==> src/rtl/spi_reg_bridge_pkg.sv <==
// -----------------------------------------------------------------------------
// spi_reg_bridge_pkg
//
// Shared definitions for the SPI-to-register-bus bridge:
//   - FSM state encoding (legacy-compatible localparam constants)
//   - command byte layout (RW_BIT marks a write when set)
//   - transfer-length field width
//   - is_rx_state(): true for the states that consume bytes from the RX FIFO
// -----------------------------------------------------------------------------
package spi_reg_bridge_pkg;

  // Command byte is {rw, addr[6:0]}; rw = 1 selects a write burst.
  localparam int RW_BIT = 7;

  // Length byte and transfer counter width.
  localparam int LEN_W = 8;

  // FSM state encoding.
  localparam int ST_W = 3;
  localparam logic [ST_W-1:0] ST_IDLE      = 3'd0;
  localparam logic [ST_W-1:0] ST_GET_CMD   = 3'd1;
  localparam logic [ST_W-1:0] ST_GET_LEN   = 3'd2;
  localparam logic [ST_W-1:0] ST_GET_WDATA = 3'd3;
  localparam logic [ST_W-1:0] ST_BUS_WR    = 3'd4;
  localparam logic [ST_W-1:0] ST_BUS_RD    = 3'd5;
  localparam logic [ST_W-1:0] ST_WAIT_RD   = 3'd6;
  localparam logic [ST_W-1:0] ST_PUSH_TX   = 3'd7;

  // States in which the bridge pops and samples a byte from the RX FIFO.
  function automatic logic is_rx_state(input logic [ST_W-1:0] st);
    return (st == ST_GET_CMD) || (st == ST_GET_LEN) || (st == ST_GET_WDATA);
  endfunction

endpackage

==> src/rtl/spi_reg_bridge.sv <==
// -----------------------------------------------------------------------------
// spi_reg_bridge
//
// Turns a byte stream from an SPI slave's RX FIFO into register-bus accesses.
// Frame: byte0 = {rw, addr}, byte1 = length L, then L+1 data transfers.
//   Write (rw=1): each following RX byte becomes one bus_we at an incrementing
//                 address.
//   Read  (rw=0): each transfer issues bus_re, captures bus_rdata on the next
//                 cycle and pushes it to the TX FIFO. RX bytes that arrive
//                 during a read are left in the RX FIFO.
// The address wraps modulo 2^ADDR_W. While frame_abort is high the bridge
// returns to IDLE and drains the RX FIFO at one byte every two cycles.
//
// Ports
//   clk          in   system clock (rising edge)
//   rst          in   asynchronous, active-high reset
//   frame_abort  in   high while SPI chip select is inactive
//   rx_data      in   [7:0] RX FIFO read data (valid the cycle after rx_rd_en)
//   rx_empty     in   RX FIFO empty
//   rx_rd_en     out  one-cycle RX FIFO pop
//   tx_data      out  [7:0] TX FIFO write data
//   tx_wr_en     out  one-cycle TX FIFO push
//   tx_full      in   TX FIFO full
//   bus_addr     out  [ADDR_W-1:0] register bus address
//   bus_we       out  one-cycle write strobe
//   bus_re       out  one-cycle read strobe
//   bus_wdata    out  [7:0] register write data
//   bus_rdata    in   [7:0] register read data (valid the cycle after bus_re)
//   busy         out  high whenever the FSM is not in IDLE
// -----------------------------------------------------------------------------
module spi_reg_bridge
  import spi_reg_bridge_pkg::*;
#(
  parameter int ADDR_W = 7
) (
  input  logic              clk,
  input  logic              rst,
  input  logic              frame_abort,
  input  logic [7:0]        rx_data,
  input  logic              rx_empty,
  output logic              rx_rd_en,
  output logic [7:0]        tx_data,
  output logic              tx_wr_en,
  input  logic              tx_full,
  output logic [ADDR_W-1:0] bus_addr,
  output logic              bus_we,
  output logic              bus_re,
  output logic [7:0]        bus_wdata,
  input  logic [7:0]        bus_rdata,
  output logic              busy
);

  // ---------------------------------------------------------------------------
  // State and datapath registers
  // ---------------------------------------------------------------------------
  logic [ST_W-1:0]   r_state;
  logic              r_rw;        // latched command direction
  logic              r_pending;   // a pop was issued last cycle; rx_data is valid now
  logic              r_flush_ph;  // alternates so flush pops happen every other cycle
  logic [LEN_W-1:0]  r_cnt;       // transfers remaining after the current one
  logic [ADDR_W-1:0] r_addr;
  logic [7:0]        r_wdata;
  logic [7:0]        r_rdata;     // byte captured from bus_rdata, pushed to TX

  logic              w_rx_pop;
  logic              w_tx_push;
  logic              w_last;

  assign w_last = (r_cnt == '0);

  // ---------------------------------------------------------------------------
  // FIFO strobes
  //
  // Pops in a byte-consuming state wait until the previously popped byte has
  // been sampled, so at most one pop is ever in flight. Flush pops only happen
  // in IDLE with frame_abort high and are spaced by r_flush_ph; because that
  // register is cleared on entry to IDLE, the first IDLE cycle after an abort
  // never pops. Both FIFO strobes are suppressed in any cycle where
  // frame_abort is high, except for flush pops.
  // ---------------------------------------------------------------------------
  // NOTE: every signal assigned in an always_comb block gets a default first,
  // so no path leaves it unassigned and no latch is inferred.
  always_comb begin
    w_rx_pop  = 1'b0;
    w_tx_push = 1'b0;
    if (!frame_abort) begin
      if (is_rx_state(r_state)) begin
        w_rx_pop = !rx_empty && !r_pending;
      end
      w_tx_push = (r_state == ST_PUSH_TX) && !tx_full;
    end else if (r_state == ST_IDLE) begin
      w_rx_pop = !rx_empty && r_flush_ph;
    end
  end

  assign rx_rd_en  = w_rx_pop;
  assign tx_wr_en  = w_tx_push;
  assign tx_data   = r_rdata;

  // Bus strobes are pure state decodes, so a strobe that is already high
  // when frame_abort rises still completes in that cycle.
  assign bus_we    = (r_state == ST_BUS_WR);
  assign bus_re    = (r_state == ST_BUS_RD);
  assign bus_addr  = r_addr;
  assign bus_wdata = r_wdata;
  assign busy      = (r_state != ST_IDLE);

  // ---------------------------------------------------------------------------
  // FSM and datapath
  // ---------------------------------------------------------------------------
  // NOTE: sequential state uses non-blocking assignments so every register
  // updates from the values present before the clock edge, regardless of the
  // order of the statements below.
  always_ff @(posedge clk or posedge rst) begin
    if (rst) begin
      r_state    <= ST_IDLE;
      r_rw       <= 1'b0;
      r_pending  <= 1'b0;
      r_flush_ph <= 1'b0;
      r_cnt      <= '0;
      r_addr     <= '0;
      r_wdata    <= '0;
      r_rdata    <= '0;
    end else begin
      // Only pops made by a byte-consuming state are followed by a sample;
      // flush pops simply discard the byte.
      r_pending <= w_rx_pop && is_rx_state(r_state);

      if (frame_abort) begin
        r_state    <= ST_IDLE;
        r_flush_ph <= (r_state == ST_IDLE) && !rx_empty && !r_flush_ph;
      end else begin
        r_flush_ph <= 1'b0;
        case (r_state)
          ST_IDLE: begin
            if (!rx_empty) begin
              r_state <= ST_GET_CMD;
            end
          end

          ST_GET_CMD: begin
            if (r_pending) begin
              // Command bits above the bus address width are ignored.
              r_addr  <= rx_data[ADDR_W-1:0];
              r_rw    <= rx_data[RW_BIT];
              r_state <= ST_GET_LEN;
            end
          end

          ST_GET_LEN: begin
            if (r_pending) begin
              r_cnt   <= rx_data;
              r_state <= r_rw ? ST_GET_WDATA : ST_BUS_RD;
            end
          end

          ST_GET_WDATA: begin
            if (r_pending) begin
              r_wdata <= rx_data;
              r_state <= ST_BUS_WR;
            end
          end

          ST_BUS_WR: begin
            r_addr <= r_addr + ADDR_W'(1);
            if (w_last) begin
              r_state <= ST_IDLE;
            end else begin
              r_cnt   <= r_cnt - LEN_W'(1);
              r_state <= ST_GET_WDATA;
            end
          end

          ST_BUS_RD: begin
            r_state <= ST_WAIT_RD;
          end

          ST_WAIT_RD: begin
            r_rdata <= bus_rdata;
            r_state <= ST_PUSH_TX;
          end

          ST_PUSH_TX: begin
            // Hold the captured byte until the TX FIFO has room.
            if (!tx_full) begin
              r_addr <= r_addr + ADDR_W'(1);
              if (w_last) begin
                r_state <= ST_IDLE;
              end else begin
                r_cnt   <= r_cnt - LEN_W'(1);
                r_state <= ST_BUS_RD;
              end
            end
          end

          default: begin
            r_state <= ST_IDLE;
          end
        endcase
      end
    end
  end

endmodule

==> config.mk <==
export PLATFORM = ihp-sg13g2
export DESIGN_NAME = spi_reg_bridge
export DESIGN_NICKNAME = d
export VERILOG_FILES = /design/src/rtl/spi_reg_bridge_pkg.sv /design/src/rtl/spi_reg_bridge.sv
export SDC_FILE = /design/constraint.sdc
export NUM_CORES = 1
export LEC_CHECK = 0
export BUFFER_PORTS_ARGS = -buffer_cell sg13g2_buf_4
export CORE_MARGIN = 20
export CORE_UTILIZATION = 40
export DETAILED_ROUTE_END_ITERATION = 6
export GPL_ROUTABILITY_DRIVEN = 0
export SLEW_MARGIN = 20
export SYNTH_ARGS = -nofsm -noshare
export SYNTH_HDL_FRONTEND = slang
export SYNTH_SLANG_ARGS = --single-unit
==> constraint.sdc <==
create_clock -name clk -period 3.3 [get_ports clk]
set_input_delay 0.495 -clock clk [delete_from_list [all_inputs] [get_ports clk]]
set_output_delay 0.495 -clock clk [all_outputs]
set_load 0.02 [all_outputs]
==> reports/metrics.cfg, run 1 <==
[status]
outcome=completed

[global_route]
grt_antenna_before_repair=0
grt_pass1_vias=1728
grt_pass1_wl_um=10800
grt_max_degree=9
track_usage=0.0546
globalRouteOverflowTotal=0

[timing]
hold_violations=0
fin_ws_ns=1.55
slew_headroom=0.799
maxSlewViolCount=0
skew_ns=0.00969
fin_crit_sh=0.530
fin_hold_ws_ns=0.272
setup-tns-final_ns=0
rsz0062_at_grt=no
clock.fmax_mhz=572
fin_crit_ns=1.75
drv_fanout=0
setup_viol=0
worstMarginPinSlew_ns=0.505

[synthesis]
synth_cells=205
synth.cell_area_um2=3530
synth.avg_cell_area_um2=17.2
synth_area_leaders=dfrbpq_1, mux2_1, o21ai_1
synth_top_cell_area_share=0.513
synth_cell_types=30
ys_seq_elements=37
yosysTopAreaCell=dfrbpq_1
synth-seq-area-share=0.513
syn_nets=226
yosys_warnings=1

[clock_network]
cts-root-buf=buf_4
clkLatencyLatePin_ns=0.23
clk_pin_slew_ns=0.05
cts_tree=done
cts-buffers-inserted=9
postCtsSetupBuffers=0
cts-htree-levels=3
cts_resized=0
postCtsHoldBufs=0
cts_buffer_depth=2
cts_sinks=37

[routing]
vias=1667
ant_nets=0
dr.first_iter.drc_count=89
drc_errors=0
viasPerCell=6.13
wl_metal3_um=2990
wl_per_cell_um=25.2
firstDrtPassIters=4
wirelength_metal2_um=3790
wl_um=6850
dr_wl_metal4_um=65

[place]
placed_area_um2=4230
dp_hpwl_um=5380
dp_worst_setup_slack_ns=1.65
io_buffer_count=48
dpl.cell_count=260

[critical_path]
critPathKind=reg -> out
rrSetupSlack_ns=1.64
critPathCaptureType=output pin
cp_num_buf_inv=3
path_max_fanout=8
slowest_stage=dfrbpq_1
arrival_ns=1.25
cp_cell_sequence=buf_1, buf_1, nor2_1, or3_2, a21oi_1, buf_4
critPathRequiredTime_ns=2.80
worst_setup_path_start_kind=register
crit_family=buffers and inverters
cpMostUsedCell=buf_1
max_stage_delay_ns=0.18

[power_and_ir_drop]
vdd_drop_max_mv=1.71
p_leak_nw=283
powerDensity_nw_per_um2=358
fin_total_pwr_mw=1.57

[floorplan]
core_area_um2=8490
die_w_um=134
row_count=24
start_util=0.416
dieArea_um2=17900
taps=0
die_y_um=134
io_pins=49

[cells_and_area]
nNetsFinal=292
fin_util=0.516
drive_gt1_frac=0.232
design_area_um2=4380
instances_no_fill=272
area_delta_synth_final_pct=24.0
diodes=0

[flow_run]
cap_violations=0

[hold_path]
hold_path_class=reg -> reg

## report_power, final
part	internal (mW)	total (mW)	switching (mW)
logic	0.219	0.476	0.256
clock network	0.103	0.207	0.105
registers	0.808	0.885	0.0775
## per-layer routing
metal / part of all wire / GRT usage / vias to the layer above
Metal1: - / - / 894
Metal3: 0.44 / 0.0841 / 13
Metal4: 0.0095 / 0 / 0
Metal2: 0.55 / 0.142 / 760
Metal5: 0 / 0 / -
## cells by family (layout without fill, tap and decap cells)
family	count (synthesis)	after routing	share of synthesized area
and+or+nand+nor	65	65	0.166
muxes	17	17	0.0874
buffers and inverters	22	89	0.0524
AOI/OAI and AO/OA	64	64	0.181
DFF	37	37	0.513
## sequential cells by signal, indices dropped and copies added (netlist names)
register,count
bus_addr,7
bus_wdata,8
r_cnt,8
r_flush_ph,1
r_pending,1
r_rw,1
r_state,3
tx_data,8
## cells in the mapped netlist, drive strengths merged
library cell  number
nor4               5
or4                1
and2               5
nor2b              3
mux2              17
and4               1
buf               10
or2                2
dfrbpq            37
nand2             12
or3                2
nand2b             4
nand3              7
a21oi             14
nand4              1
nor3               4
a221oi             4
a21o               4
a22oi             12
o21ai             30
nor2              18
inv               12
## area by class of cell
| type | instances | area (um2) |
|---|---|---|
| clock buffers | 9 | 131 |
| clock inverters | 3 | 16.3 |
| fillers | 485 | 4110 |
| inverters | 12 | 65.3 |
| multi-input cells | 146 | 1530 |
| flip-flops and latches | 37 | 1810 |
| repair buffers | 65 | 820 |
## cells in the final DEF (no fill, tap or decap)
cell | Yosys | final
a21o_1 | 4 | 4
a21oi_1 | 14 | 14
a221oi_1 | 4 | 4
a22oi_1 | 12 | 12
and2_1 | 5 | 5
and4_1 | 1 | 1
buf_1 | 3 | 17
buf_4 | 1 | 57
dfrbpq_1 | 37 | 37
inv_1 | 12 | 15
mux2_1 | 17 | 17
nand2_1 | 11 | 11
nand2_2 | 1 | 1
nand2b_1 | 3 | 3
nand2b_2 | 1 | 1
nand3_1 | 7 | 7
nand4_1 | 1 | 1
nor2_1 | 16 | 16
nor2_2 | 2 | 2
nor2b_1 | 2 | 2
nor2b_2 | 1 | 1
nor3_1 | 4 | 4
nor4_1 | 5 | 5
o21ai_1 | 30 | 30
or2_1 | 2 | 2
or3_1 | 1 | 1
or3_2 | 1 | 1
or4_1 | 1 | 1
## path summary, 6_finish.rpt
path                            startpoint            to  cells past startpoint
min in group asynchronous              rst  bus_wdata[7]                      2
worst max-delay path            r_state[0]      rx_rd_en                      6
worst max register to register  r_state[2]   bus_addr[0]                      7
worst min-delay path            r_flush_ph    r_flush_ph                      1
worst min register to register  r_flush_ph    r_flush_ph                      1
max in group asynchronous              rst  bus_wdata[1]                      5
(Power assumes the default switching activity.)
==> run 2, diff against run 1 <==
PLACE_DENSITY = 0.65   (was not set)
clock period = 1.5 ns   (was 3.3 ns; I/O delays follow)
==> reports/metrics.cfg, run 2 (synthesized netlist as in run 1, its figures left out) <==
[clock_network]
clk_pin_slew_ns=0.04
cts_tree=done
clkLatencyLatePin_ns=0.23
cts_sinks=37
postCtsSetupBuffers=0
cts-buffers-inserted=9
postCtsHoldBufs=0
cts-htree-levels=3
cts-root-buf=buf_4
cts_buffer_depth=2

[routing]
wl_per_cell_um=25.3
drc_errors=0
wl_um=7020
firstDrtPassIters=4
vias=1712
dr.first_iter.drc_count=118
ant_nets=0
viasPerCell=6.18

[power_and_ir_drop]
powerDensity_nw_per_um2=786
power_frac_comb=0.305
vdd_drop_max_mv=4.63
pwr-share-clk=0.132
power.switching_mw=0.977
swShare=0.281
p_leak_nw=279
seqPwrFrac=0.562
power.internal_mw=2.50

[global_route]
grt_antenna_before_repair=0
grt_max_degree=9
track_usage=0.0558
grt_pass1_vias=1732
grt_pass1_wl_um=10900
globalRouteOverflowTotal=0

[timing]
maxSlewViolCount=0
setup-tns-final_ns=0
skew_ns=0.00817
fin_crit_ns=1.39
fin_crit_sh=0.930
setup_viol=0
fin_hold_ws_ns=0.151
fin_ws_ns=0.106
drv_fanout=0
worstMarginPinSlew_ns=0.321
clock.fmax_mhz=717
hold_violations=0
slew_headroom=0.872

[floorplan]
start_util=0.416
die_w_um=134
taps=0
core_area_um2=8490
dieArea_um2=17900
io_pins=49
row_count=24
die_y_um=134

[critical_path]
critPathRequiredTime_ns=1.27
cp_cell_sequence=buf_2, buf_1, nor2_2, or3_2, a21oi_1, buf_4
arrival_ns=1.17
slowest_stage=dfrbpq_1
path_max_fanout=8
critPathCaptureType=output pin
crit_family=buffers and inverters
max_stage_delay_ns=0.22
critPathKind=reg -> out
worst_setup_path_start_kind=register
cp_num_buf_inv=3

[cells_and_area]
area_delta_synth_final_pct=25.2
diodes=0
fill_cells=501
final_common_cell=buf_4
final_cell_mix=buf_4, dfrbpq_1, o21ai_1
instances_no_fill=277
drive_gt1_frac=0.235
fin_util=0.521
nNetsFinal=297

[hold_path]
hold_path_class=in -> reg

[place]
dp_hpwl_um=5470
dpl.cell_count=265
io_buffer_count=48
dp_worst_setup_slack_ns=0.229

[status]
outcome=completed

[flow_run]
cap_violations=0

-- run 2: cell types whose count changed in the layout (fill, tap and decap cells not counted) --
cell and delta:
buf_2 +1, nor2_2 +1, buf_1 +4, nor2_1 -1
-- run 2: path summary, 6_finish.rpt --
check                            start           end  slack (ns)  depth (start not counted)
min in group asynchronous          rst  bus_wdata[7]        0.35                          2
setup reg to reg            r_state[2]   bus_addr[6]        0.24                          7
setup / recovery            r_state[0]      rx_rd_en        0.11                          6
hold / removal             frame_abort     r_pending        0.15                          2
max in group asynchronous          rst  bus_wdata[3]        0.84                          3
hold reg to reg             r_flush_ph    r_flush_ph        0.27                          1
-- run 2: area by class of cell --
| class | count | area, um2 | share of cell area |
|---|---|---|---|
| clock buffers | 9 | 131 | 0.0296 |
| clock inverters | 3 | 16.3 | 0.00369 |
| inverters | 12 | 65.3 | 0.0148 |
| multi-input cells | 146 | 1540 | 0.348 |
| flip-flops and latches | 37 | 1810 | 0.410 |
| repair buffers | 70 | 858 | 0.194 |
-- run 2: worst reg2reg max path, delay by kind of cell (launching register included) --
kind / cells / stage delay (ns)
AOI/OAI and AO/OA: 3 / 0.28
and+or+nand+nor: 1 / 0.14
DFF: 1 / 0.27
buffers and inverters: 3 / 0.43
-- run 2: what timing repair did --
| action | 4_1_cts | 5_1_grt |
|---|---|---|
| endpoints found under the hold margin | 0 | 0 |
| gates resized for setup | 0 | 2 |
| setup endpoints to repair | 0 | 1 |
-- run 2: routing by layer --
layer | GRT usage | wire length (um)
Metal2 | 0.147 | 3770
Metal5 | 0 | 33
Metal4 | 0 | 222
Metal3 | 0.0839 | 2990
-- run 2: power groups by stage --
| stage | Clock, mW | Sequential, mW | Combinational, mW |
|---|---|---|---|
| global placement | 0 | 1.96 | 1.06 |
| global route | 0.506 | 1.99 | 1.16 |
| detailed placement | 0 | 1.97 | 1.06 |
| CTS | 0.472 | 1.95 | 1.07 |
| floorplan | 0 | 2.02 | 0.579 |
| finish | 0.460 | 1.95 | 1.06 |
-- run 2: stage by stage --
step	cell area [um2]	total power, mW
2_1_floorplan	3530	2.60
3_3_place_gp	4270	3.02
3_5_place_dp	4270	3.03
4_1_cts	4410	3.49
5_1_grt	4420	3.66
6_report	4420	3.48
==> run 3, diff against run 2 <==
ABC_AREA = 1   (was not set)
CTS_BUF_LIST = sg13g2_buf_8 sg13g2_buf_16   (was not set)
PLACE_DENSITY = not set   (was 0.65)
clock period = 1.3 ns   (was 1.5 ns; I/O delays follow)
==> reports/metrics.cfg, run 3 <==
[status]
outcome=completed

[floorplan]
start_util=0.420
die_w_um=135
io_pins=49
die_y_um=135
row_count=24
core_area_um2=8580
dieArea_um2=18200
taps=0

[clock_network]
cts-root-buf=buf_8
cts_buffer_depth=2
cts-htree-levels=3
cts-buffers-inserted=9
cts_sinks=37
postCtsHoldBufs=0
cts_tree=done
clk_pin_slew_ns=0.03
clkLatencyLatePin_ns=0.17

[synthesis]
synth_cells=229
synth-main-ff-cell=dfrbpq_1
synthSimpleGateAreaFrac=0.215
synth_top_cell_area_share=0.503
synth_xor_area_frac=0.0121
muxShareOfSynthArea=0.0554
synth.avg_cell_area_um2=15.7
synth-seq-area-share=0.503
synth_cell_types=26
yosys_warnings=1
synth.cell_area_um2=3600
synth_compound_area_frac=0.134
yosysMostFrequentCell=nand2_1
synth.cells.most_frequent=nand2_1, dfrbpq_1, a21oi_1
ys_seq_elements=37
synth_comb_area_leader=simple AND/OR/NAND/NOR gates
synth_area_leaders=dfrbpq_1, nand2_1, a21oi_1
yosysTopAreaCell=dfrbpq_1
syn_nets=250

[critical_path]
rrSetupSlack_ns=0.11
worstReg2RegEnd=bus_addr[2]
path_max_fanout=8
worst_setup_path_start_kind=register
critPathKind=reg -> reg
arrival_ns=1.24
critPathRequiredTime_ns=1.35
critPathCaptureType=register
reg2reg_depth=8
r2r-start=r_state[0]

[cells_and_area]
instances_no_fill=302
final_cell_mix=buf_4, nand2_1, dfrbpq_1
drive_gt1_frac=0.265
diodes=0
fin_util=0.534
fill_cells=510
final_common_cell=buf_4
nNetsFinal=322
area_delta_synth_final_pct=27.2

[timing]
fin_crit_sh=0.914
clock.fmax_mhz=841
drv_fanout=0
fin_crit_ns=1.19
setup_viol=0
skew_ns=0.00361
setup-tns-final_ns=0
rsz0062_at_grt=no
maxSlewViolCount=0
worstMarginPinSlew_ns=0.253
slew_headroom=0.899
hold_violations=0

[power_and_ir_drop]
power.internal_mw=3.05
pwr-share-clk=0.197
powerDensity_nw_per_um2=906
power_frac_comb=0.274
seqPwrFrac=0.529
power.switching_mw=1.10
vdd_drop_max_mv=6.36
swShare=0.264
fin_total_pwr_mw=4.15
p_leak_nw=275

[routing]
firstDrtPassIters=4
dr.first_iter.drc_count=82
wl_per_cell_um=22.3
ant_nets=0
drc_errors=0
vias=1682
viasPerCell=5.57
wl_um=6720

[flow_run]
cap_violations=0

[place]
dp_hpwl_um=5500
io_buffer_count=48
dpl.cell_count=287

[hold_path]
min_to=r_pending
hold_depth=2
hold_path_class=in -> reg
hold_start=rx_empty

[global_route]
grt_antenna_before_repair=0
globalRouteOverflowTotal=0
grt_pass1_wl_um=10500
track_usage=0.0531
grt_pass1_vias=1706
grt_max_degree=9

==> run 3: cell count changes in the layout (fill, tap and decap cells not counted), sizes merged, moves of 3 or more <==
cell,delta
a22oi,-10
a221oi,-4
a21oi,+12
nor2,+5
nand3,+4
xnor2,+3
nand2,+32
nor3,+5
inv,+15
mux2,-6
and2,-3
o21ai,-10
nor4,-5
==> run 3: cells by family (layout without fill, tap and decap cells) <==
kind of cell    after synthesis  count (layout)
simple gates                 93              93
compound gates               51              51
flops                        37              37
buf+inv                      34             107
mux                          11              11
xor+xnor                      3               3
==> run 3: metal layers <==
layer,up-vias,GRT usage,wire (um),part of all wire
Metal1,927,-,-,-
Metal2,734,0.133,3580,0.53
Metal3,21,0.0851,3010,0.45
Metal4,0,0,131,0.019
Metal5,-,0,0,0
==> run 3: worst max-delay path, cell delays in order (launching register included) <==
cell and delay (ns):
dfrbpq_1 0.28, nand3_1 0.16, nand2_2 0.08, buf_8 0.10, buf_2 0.11, buf_1 0.13, nor2_1 0.06, a21oi_1 0.07
a21oi_1 0.07
==> run 3: how the worst max path moves through the flow <==
stage / from / to / slack [ns] / depth (start not counted)
2_1_floorplan: rst / bus_addr[0] / 0.25 / 1
3_3_place_gp: r_cnt[0] / r_cnt[4] / 0.09 / 10
3_5_place_dp: r_cnt[0] / r_cnt[2] / 0.09 / 10
4_1_cts: r_cnt[0] / r_cnt[2] / 0.08 / 10
5_1_grt: r_state[0] / rx_rd_en / 0.01 / 5
6_report: r_state[0] / bus_addr[2] / 0.11 / 8
==> run 3: repair_timing <==
| item | 4_1_cts | 5_1_grt |
|---|---|---|
| setup buffers | 0 | 3 |
| setup endpoints to repair | 0 | 8 |
| resized for setup | 0 | 6 |
==> run 3: area by class of cell <==
type | count | area, um2 | area share
flip-flops and latches | 37 | 1820 | 0.397
multi-input cells | 158 | 1500 | 0.327
repair buffers | 68 | 869 | 0.190
clock buffers | 9 | 212 | 0.0463
inverters | 27 | 169 | 0.0368
clock inverters | 3 | 16.3 | 0.00356
==> run 3: metrics by stage <==
stage	setup WS [ns]	area [um2]	hold WS, ns
after floorplan	0.254	3600	0.226
after global placement	0.0947	4320	0.242
after detailed placement	0.0900	4320	0.244
after CTS	0.0766	4550	0.164
after global routing	0.0126	4580	0.164
final	0.111	4580	0.180
==> run 3: power by group through the flow <==
stage / sequential [mW] / clock (mW) / combinational, mW
6_report: 2.20 / 0.817 / 1.14
2_1_floorplan: 2.24 / 0 / 0.659
5_1_grt: 2.23 / 0.875 / 1.26
3_5_place_dp: 2.21 / 0 / 1.12
3_3_place_gp: 2.20 / 0 / 1.11
4_1_cts: 2.19 / 0.837 / 1.12
